## src/rtl/bin_to_bcd_seq.sv

```systemverilog
// ---------------------------------------------------------------------------
// bin_to_bcd_seq
//
// Sequential binary-to-BCD converter using the iterative double-dabble
// method. One input bit is consumed per CLK_I cycle. Every cycle, each working
// digit that is 5 or more gets 3 added. Then the whole {BCD, binary} register
// pair shifts left by one bit. After SIZE_I shifts the working BCD register
// holds the result. That value is copied to BCD_O and DONE pulses for one cycle.
//
// Intended to sit between wide game-state counters (score, timers) and the
// digit renderers. It trades SIZE_I cycles of latency for a small datapath.
//
// Parameters:
//   SIZE_I   binary input width (>= 4)
//   SIZE_O   BCD output width, a multiple of 4, large enough for 2^SIZE_I-1
//
// Ports:
//   CLK_I    in   clock, rising edge
//   RST      in   asynchronous, active-high reset
//   START    in   conversion request, sampled only while BUSY=0
//   BIN_I    in   binary value, captured on the edge that accepts START
//   BUSY     out  high while a conversion is in progress
//   DONE     out  one-cycle pulse: BCD_O has just been updated
//   BCD_O    out  packed BCD result, digit 0 in [3:0], held until next result
//   BLANK_O  out  (only with BCD_BLANK_EN) leading-zero blanking mask, one
//                 bit per digit. Bit d is set when digit d and every higher
//                 digit are zero. Bit 0 is never set.
//
// Optional feature macro: BCD_BLANK_EN
// ---------------------------------------------------------------------------
module bin_to_bcd_seq #(
    parameter int SIZE_I = 16,
    parameter int SIZE_O = (SIZE_I + (SIZE_I + 4) / 5 + 3) / 4 * 4
) (
    input  logic                CLK_I,
    input  logic                RST,
    input  logic                START,
    input  logic [SIZE_I-1:0]   BIN_I,
    output logic                BUSY,
    output logic                DONE,
    output logic [SIZE_O-1:0]   BCD_O
`ifdef BCD_BLANK_EN
    ,
    output logic [SIZE_O/4-1:0] BLANK_O
`endif
);

    localparam int NDIG  = SIZE_O / 4;
    localparam int CNT_W = $clog2(SIZE_I + 1);

    typedef enum logic {
        IDLE    = 1'b0,
        CONVERT = 1'b1
    } state_t;

    state_t              state_q;
    logic [SIZE_I-1:0]   shift_q;
    logic [SIZE_O-1:0]   work_q;
    logic [CNT_W-1:0]    cnt_q;
    logic [SIZE_O-1:0]   bcd_q;
    logic                busy_q;
    logic                done_q;

    logic [SIZE_O-1:0]   bcd_adj;
    logic [SIZE_O-1:0]   work_d;
    logic [SIZE_I-1:0]   shift_d;

    // -----------------------------------------------------------------------
    // One double-dabble step: add-3 per digit, then shift left by one.
    // -----------------------------------------------------------------------
    always_comb begin
        // NOTE: every combinational output gets a default first so no path
        // leaves it unassigned, which would infer a latch.
        bcd_adj = '0;
        for (int d = 0; d < NDIG; d++) begin
            // Digits are adjusted independently; no carry crosses a digit
            // boundary because an adjusted digit never exceeds 4'hC.
            if (work_q[4*d +: 4] >= 4'd5) begin
                bcd_adj[4*d +: 4] = work_q[4*d +: 4] + 4'd3;
            end else begin
                bcd_adj[4*d +: 4] = work_q[4*d +: 4];
            end
        end
        // The binary MSB enters BCD bit 0. The adjusted top bit falls off the
        // end. It is always zero because SIZE_O is large enough for the result.
        work_d  = SIZE_O'({bcd_adj, shift_q[SIZE_I-1]});
        shift_d = {shift_q[SIZE_I-2:0], 1'b0};
    end

`ifdef BCD_BLANK_EN
    logic [NDIG-1:0] blank_q;
    logic [NDIG-1:0] blank_d;
    logic            zero_above;

    // Scan from the top digit down. A digit is blanked while it and everything
    // above it are zero. Digit 0 always stays visible, so 0 renders as "0".
    always_comb begin
        blank_d    = '0;
        zero_above = 1'b1;
        for (int d = NDIG - 1; d >= 0; d--) begin
            zero_above = zero_above & (work_d[4*d +: 4] == 4'd0);
            blank_d[d] = zero_above;
        end
        blank_d[0] = 1'b0;
    end

    assign BLANK_O = blank_q;
`endif

    // -----------------------------------------------------------------------
    // Control FSM and all registered state.
    // -----------------------------------------------------------------------
    always_ff @(posedge CLK_I or posedge RST) begin
        if (RST) begin
            state_q <= IDLE;
            shift_q <= '0;
            work_q  <= '0;
            cnt_q   <= '0;
            bcd_q   <= '0;
            busy_q  <= 1'b0;
            done_q  <= 1'b0;
`ifdef BCD_BLANK_EN
            blank_q <= '0;
`endif
        end else begin
            // NOTE: sequential state uses non-blocking assignments so every
            // register samples pre-edge values, independent of statement order.
            done_q <= 1'b0;
            case (state_q)
                IDLE: begin
                    if (START) begin
                        shift_q <= BIN_I;
                        work_q  <= '0;
                        cnt_q   <= CNT_W'(SIZE_I);
                        busy_q  <= 1'b1;
                        state_q <= CONVERT;
                    end
                end

                CONVERT: begin
                    work_q  <= work_d;
                    shift_q <= shift_d;
                    cnt_q   <= cnt_q - CNT_W'(1);
                    // On the last shift the post-shift value is published
                    // directly, so BCD_O never shows intermediate values.
                    if (cnt_q == CNT_W'(1)) begin
                        bcd_q   <= work_d;
`ifdef BCD_BLANK_EN
                        blank_q <= blank_d;
`endif
                        done_q  <= 1'b1;
                        busy_q  <= 1'b0;
                        state_q <= IDLE;
                    end
                end

                default: begin
                    state_q <= IDLE;
                end
            endcase
        end
    end

    assign BUSY  = busy_q;
    assign DONE  = done_q;
    assign BCD_O = bcd_q;

endmodule

```

## config.mk

```make
export PLATFORM = asap7
export DESIGN_NAME = bin_to_bcd_seq
export DESIGN_NICKNAME = d
export VERILOG_FILES = /design/src/rtl/bin_to_bcd_seq.sv
export SDC_FILE = /design/constraint.sdc
export NUM_CORES = 1
export LEC_CHECK = 0
export BUFFER_PORTS_ARGS = -buffer_cell BUFx2_ASAP7_75t_R
export CAP_MARGIN = 40
export CORE_ASPECT_RATIO = 1.2
export CORE_MARGIN = 1.5
export CORE_UTILIZATION = 63
export CORNER = TC
export DETAILED_ROUTE_END_ITERATION = 12
export PLACE_DENSITY = 0.95
export SYNTH_ARGS = -nofsm -noshare
export SYNTH_HDL_FRONTEND = slang
export SYNTH_SLANG_ARGS = --single-unit
```

## constraint.sdc

```tcl
# times in ps, capacitances in fF
create_clock -name CLK_I -period 675 [get_ports CLK_I]
set_clock_uncertainty 15 [all_clocks]
set_input_delay 101.25 -clock CLK_I [delete_from_list [all_inputs] [get_ports CLK_I]]
set_output_delay 101.25 -clock CLK_I [all_outputs]
set_load 2 [all_outputs]
```

==> results of run 1 <==
==> registers in the layout, summed over array words and instances (netlist names) <==
name     count
BUSY         1
DONE         1
state_q      1
cnt_q        5
BCD_O       20
shift_q     16
work_q      20
==> worst paths after layout <==
| kind | startpoint | end | slack (ps) | cells after the start |
|---|---|---|---|---|
| setup reg to reg | state_q | BCD_O[11] | 294 | 6 |
| max in group asynchronous | RST | work_q[3] | 535 | 3 |
| hold / removal | RST | BCD_O[14] | 34 | 2 |
| min in group CLK_I | shift_q[8] | shift_q[9] | 34 | 1 |
| setup / recovery | state_q | BCD_O[11] | 294 | 6 |
| hold reg to reg | shift_q[8] | shift_q[9] | 34 | 1 |
==> routing by layer <==
| metal | track usage | up-vias | wire length (um) |
|---|---|---|---|
| M1 | - | 1195 | - |
| M2 | 0.156 | 1761 | 262 |
| M3 | 0.150 | 215 | 430 |
| M4 | 0.0280 | 27 | 90 |
| M5 | 0.0269 | 0 | 26 |
| M6 | 0 | 0 | 0 |
| M7 | 0 | - | 0 |
==> synthesized netlist by cell type, types with 2 or more instances <==
library cell	count
DFFASRHQNx1	64
INVx1	38
NAND2x1	38
AOI21x1	26
AO21x1	25
OA211x2	20
BUFx2	16
OA21x2	16
AND2x2	15
OAI21x1	14
OR3x1	11
OAI22x1	8
AND3x1	5
XNOR2x2	4
NOR2x1	3
AO32x1	2
BUFx3	2
BUFx6f	2
INVx2	2
==> cell type report <==
type	instances	area [um2]
flip-flops and latches	64	24.3
fillers	331	17.1
inverters	40	1.79
repair buffers	45	3.76
clock inverters	6	0.510
multi-input cells	192	19.8
clock buffers	10	0.860
tie cells	64	2.80
well taps	68	1.98
==> power by group through the flow <==
stage / Combinational (uW) / Clock [uW] / Sequential [uW]
2_1_floorplan: 228 / 0 / 230
3_3_place_gp: 253 / 0 / 241
3_5_place_dp: 260 / 0 / 243
4_1_cts: 261 / 67.5 / 239
5_1_grt: 273 / 71.2 / 244
6_report: 260 / 67.6 / 240
==> cell families (layout without fill, tap and decap cells) <==
group / count (synthesis) / after routing
flip-flops: 64 / 64
buffers and inverters: 61 / 101
AO/OA/AOI/OAI: 112 / 112
other: 1 / 64
XOR/XNOR: 5 / 5
AND/OR/NAND/NOR: 75 / 75
==> per-stage QoR <==
step / setup slack [ps] / hold slack [ps]
after floorplan: 395 / 39.1
after global placement: 294 / 40.2
after detailed placement: 288 / 41.7
after CTS: 299 / 34.3
after global routing: 279 / 31.6
final: 294 / 33.9
==> summary.md, run 1 <==
| Metric | Value |
|---|---|
| Ant diodes | `0` |
| Syn Area/Cell | `0.150 um2` |
| Max clock buf depth | `2` |
| Clk slew on worst S/H paths | `38 ps` |
| Clock sink total | `64` |
| DP Cell Count | `473` |
| Post-CTS setup buffer count | `0` |
| Sequential share of power | `0.423` |
| Final hold violation count | `0` |
| Commonest non-fill, non-tap cells in the layout | `DFFASRHQNx1, TIEHIx1, BUFx2` |
| Vias in the first global route | `2918` |
| Area after DPL | `54.4 um2` |
| Ys flop type | `DFFASRHQNx1` |
| Clk root buf | `BUFx2` |
| Sw frac | `0.402` |
| Crit path buffers/inverters | `3` |
| First-pass GRT wire length | `1360 um` |
| IO Count | `41` |
| Slowest stage delay, CP | `68 ps` |
| Worst EP arrival | `409 ps` |
| Total GRT Usage | `0.0737` |
| Final setup violation count | `0` |
| Crit path top cell by count | `BUFx3` |
| Post-layout min period | `381 ps` |
| Compound-Gate Fraction of Synth Area | `0.259` |
| Clock Power Share | `0.119` |
| Post-synthesis adder-cell area fraction | `0` |
| Post-synth top area share | `0.507` |
| CP cell instances | `BUFx3 -> OR5x1 -> BUFx3 -> INVx2 -> OA211x2 -> AOI21x1` |
| CTS Buf Count | `9` |
| Synth warn | `1` |
| Pin count of the biggest net entering global routing | `50` |
| H-Tree Depth | `3` |
| First-pass DRT Iterations | `4` |
| Critical path type | `register to register` |
| Core area | `72.9 um2` |
| Logic pwr share | `0.458` |
| Via count | `3198` |
| Worst Hold Class | `input port to async pin` |
| Initial core utilization | `0.656` |
| Simple-gate area share of the yosys netlist | `0.140` |
| Post-cts sizing count | `0` |
| Worst path required time | `703 ps` |
| CTS tree | `done` |
| CP Capture Type | `register` |
| Seq/Total Area, Yosys | `0.507` |
| Height of the die | `12.5 um` |
| Power density cells | `10200 nW/um2` |
| Drt first-iter violations | `131` |
| Rows | `34` |
| Total leakage power | `0.0349 uW` |
| Cell Count, Final, Fillers Out | `489` |
| Tot Pwr | `568 uW` |
| Yosys reg bits | `64` |
| Later-pin clock latency in the skew report | `64 ps` |
| Cts-stage hold buffer count | `0` |
| Routed wire per std cell | `1.65 um` |
| Final wirelength | `809 um` |
| Largest family of logic cells by synthesized area | `compound AO/OA/AOI/OAI gates` |
| Pins Over Slew Limit | `0` |
| CP top delay family | `buffers and inverters` |
| DP HPWL | `616 um` |
| Distinct cells, synth | `26` |
| DRT antenna net count | `0` |
| Peak Freq | `2.62 GHz` |
| Fraction of layout instances using a drive strength above 1 | `0.285` |
| Layout Utilization | `0.766` |
| Status | `completed` |
| Yosys top cell by area | `DFFASRHQNx1` |
| Mapped Cells | `318` |
| VDD IR max | `2400 uV` |
| Drt via density | `6.54` |
| Nets | `435` |
| Final period util | `0.565` |
| Mapped Area | `47.8 um2` |
| XOR/XNOR Fraction of Synth Area | `0.0168` |
| Number of buffers added on ports | `40` |
| P_int | `339 uW` |
| Psw | `228 uW` |
| Area growth, synth to finish | `16.7%` |
| Rel. slew slack | `0.467` |
| RSZ-0062 raised after global routing | `no` |
| Setup crit start kind | `register` |
| Slew @ Worst Pin | `171 ps` |
| Routability cong. | `0.539` |
| Maxcap violations | `0` |
| Remaining Overflow, GRT | `0` |
| DR DRC count | `0` |
| Synth top area cells | `DFFASRHQNx1, NAND2x1, AOI21x1` |
| Slowest-stage cell, CP | `BUFx3` |
| Die area | `137 um2` |
| Finished layout cell area | `55.8 um2` |
| Critical path peak fanout | `49` |
| Asr flop ratio synth | `1.00` |
| Die X | `11.0 um` |
| Setup TNS | `0 ps` |
No activity file was read; power rests on OpenSTA's default activity.
==> run 2, diff against run 1 <==
CORE_UTILIZATION = 59   (was 63)
PLACE_DENSITY = 0.92   (was 0.95)
clock period = 387 ps   (was 675 ps; I/O delays follow)
==> summary.md, run 2 (synthesis gave the netlist of run 1 again) <==
| Metric | Value |
|---|---|
| Setup TNS | `0 ps` |
| DRT antenna net count | `0` |
| Routed wire per std cell | `1.66 um` |
| Reg2reg end | `BCD_O[15]` |
| DR DRC count | `0` |
| Fill count | `384` |
| Total GRT Usage | `0.0731` |
| Area after DPL | `54.6 um2` |
| Number of buffers added on ports | `40` |
| VDD IR max | `4610 uV` |
| Critical path type | `register to register` |
| Via count | `3232` |
| Fraction of layout instances using a drive strength above 1 | `0.292` |
| DP HPWL | `599 um` |
| Cts-stage hold buffer count | `1` |
| WHS | `8.42 ps` |
| Layout Utilization | `0.710` |
| Post-CTS setup buffer count | `0` |
| Pin count of the biggest net entering global routing | `42` |
| Vias in the first global route | `2985` |
| Final period util | `0.759` |
| Power density cells | `18000 nW/um2` |
| Drt first-iter violations | `146` |
| CP cell instances | `NAND2x1 -> OR5x1 -> BUFx3 -> INVx2 -> OA211x2 -> AOI21x1` |
| CP top delay family | `flip-flops` |
| R2R Setup Slk | `93 ps` |
| Slew @ Worst Pin | `114 ps` |
| Max clock buf depth | `2` |
| Ant diodes | `0` |
| Pins Over Slew Limit | `0` |
| Post-cts sizing count | `0` |
| Die X | `11.2 um` |
| Hold path depth | `2` |
| Routability cong. | `0.544` |
| Post-layout min period | `294 ps` |
| Reg2reg path depth | `6` |
| Critical path peak fanout | `14` |
| CTS tree | `done` |
| Clock sink total | `64` |
| CP Capture Type | `register` |
| R2r startpoint | `cnt_q[2]` |
| Slowest stage delay, CP | `75 ps` |
| Worst path required time | `415 ps` |
| Worst Hold Class | `input port to register` |
| Height of the die | `12.9 um` |
| First-pass GRT wire length | `1380 um` |
| Setup crit start kind | `register` |
| First-pass DRT Iterations | `6` |
| Hold endpoint | `shift_q[0]` |
| Maxcap violations | `0` |
| Status | `completed` |
| Later-pin clock latency in the skew report | `62 ps` |
| CTS Buf Count | `9` |
| Area growth, synth to finish | `17.7%` |
| Final hold violation count | `0` |
| Final setup violation count | `0` |
| Worst EP arrival | `322 ps` |
| Nets | `440` |
| Commonest non-fill, non-tap cells in the layout | `DFFASRHQNx1, TIEHIx1, BUFx2` |
| IO Count | `41` |
| Rows | `36` |
| Final wirelength | `826 um` |
| Initial core utilization | `0.603` |
| Peak Freq | `3.40 GHz` |
| Finished layout cell area | `56.3 um2` |
| Remaining Overflow, GRT | `0` |
| Crit path buffers/inverters | `2` |
| Core area | `79.3 um2` |
| H-Tree Depth | `3` |
| Drt via density | `6.50` |
| Rel. slew slack | `0.643` |
| RSZ-0062 raised after global routing | `no` |
| Clk slew on worst S/H paths | `30 ps` |
| Slowest-stage cell, CP | `DFFASRHQNx1` |
| Hold_sp | `BIN_I[0]` |
| Clk root buf | `BUFx2` |
| Total leakage power | `0.0356 uW` |
| Die area | `144 um2` |
==> run 2: changes by cell type in the layout (fill, tap and decap cells not counted) <==
cell,before,now
BUFx2,49,50
BUFx8,0,3
BUFx6f,0,1
BUFx12f,1,0
INVx4,3,0
BUFx3,3,8
BUFx16f,1,0
BUFx10,1,2
INVx5,1,0
INVx3,2,1
==> run 2: how the worst max path moves through the flow <==
stage	from	end	slack (ps)	cells after the start
3_5_place_dp	cnt_q[2]	BCD_O[15]	96	6
4_1_cts	cnt_q[3]	BCD_O[15]	95	6
6_report	cnt_q[2]	BCD_O[15]	93	6
2_1_floorplan	cnt_q[3]	BCD_O[6]	148	5
5_1_grt	cnt_q[3]	BCD_O[15]	85	6
3_3_place_gp	cnt_q[2]	BCD_O[11]	102	6
==> run 2: area by class of cell <==
cell class | count | area, um2 | area share
flip-flops and latches | 64 | 24.3 | 0.431
clock inverters | 1 | 0.0729 | 0.00130
tie cells | 64 | 2.80 | 0.0497
repair buffers | 50 | 3.83 | 0.0681
multi-input cells | 192 | 19.8 | 0.352
clock buffers | 14 | 1.59 | 0.0282
inverters | 40 | 1.79 | 0.0319
well taps | 72 | 2.10 | 0.0373
==> run 2: report_power, final <==
group	leakage (uW)	switching, uW	internal (uW)	total (uW)
Clock	0.00202	66.4	71.5	138
Combinational	0.0226	225	230	454
Sequential	0.0109	96.0	322	418
==> run 2: layer usage <==
metal / routed length (um) / up-vias / global-route usage
M7: 0 / - / 0
M5: 26 / 0 / 0.0225
M1: - / 1204 / -
M6: 0 / 0 / 0
M4: 100 / 33 / 0.0253
M3: 445 / 238 / 0.155
M2: 253 / 1757 / 0.154
==> run 2: per-stage QoR <==
step	worst slack, ps	total power, uW	instances
final	93.2	1010	497
after global routing	84.6	1050	497
after CTS	95.3	1010	497
after detailed placement	95.6	877	481
after global placement	102	864	481
after floorplan	148	800	381
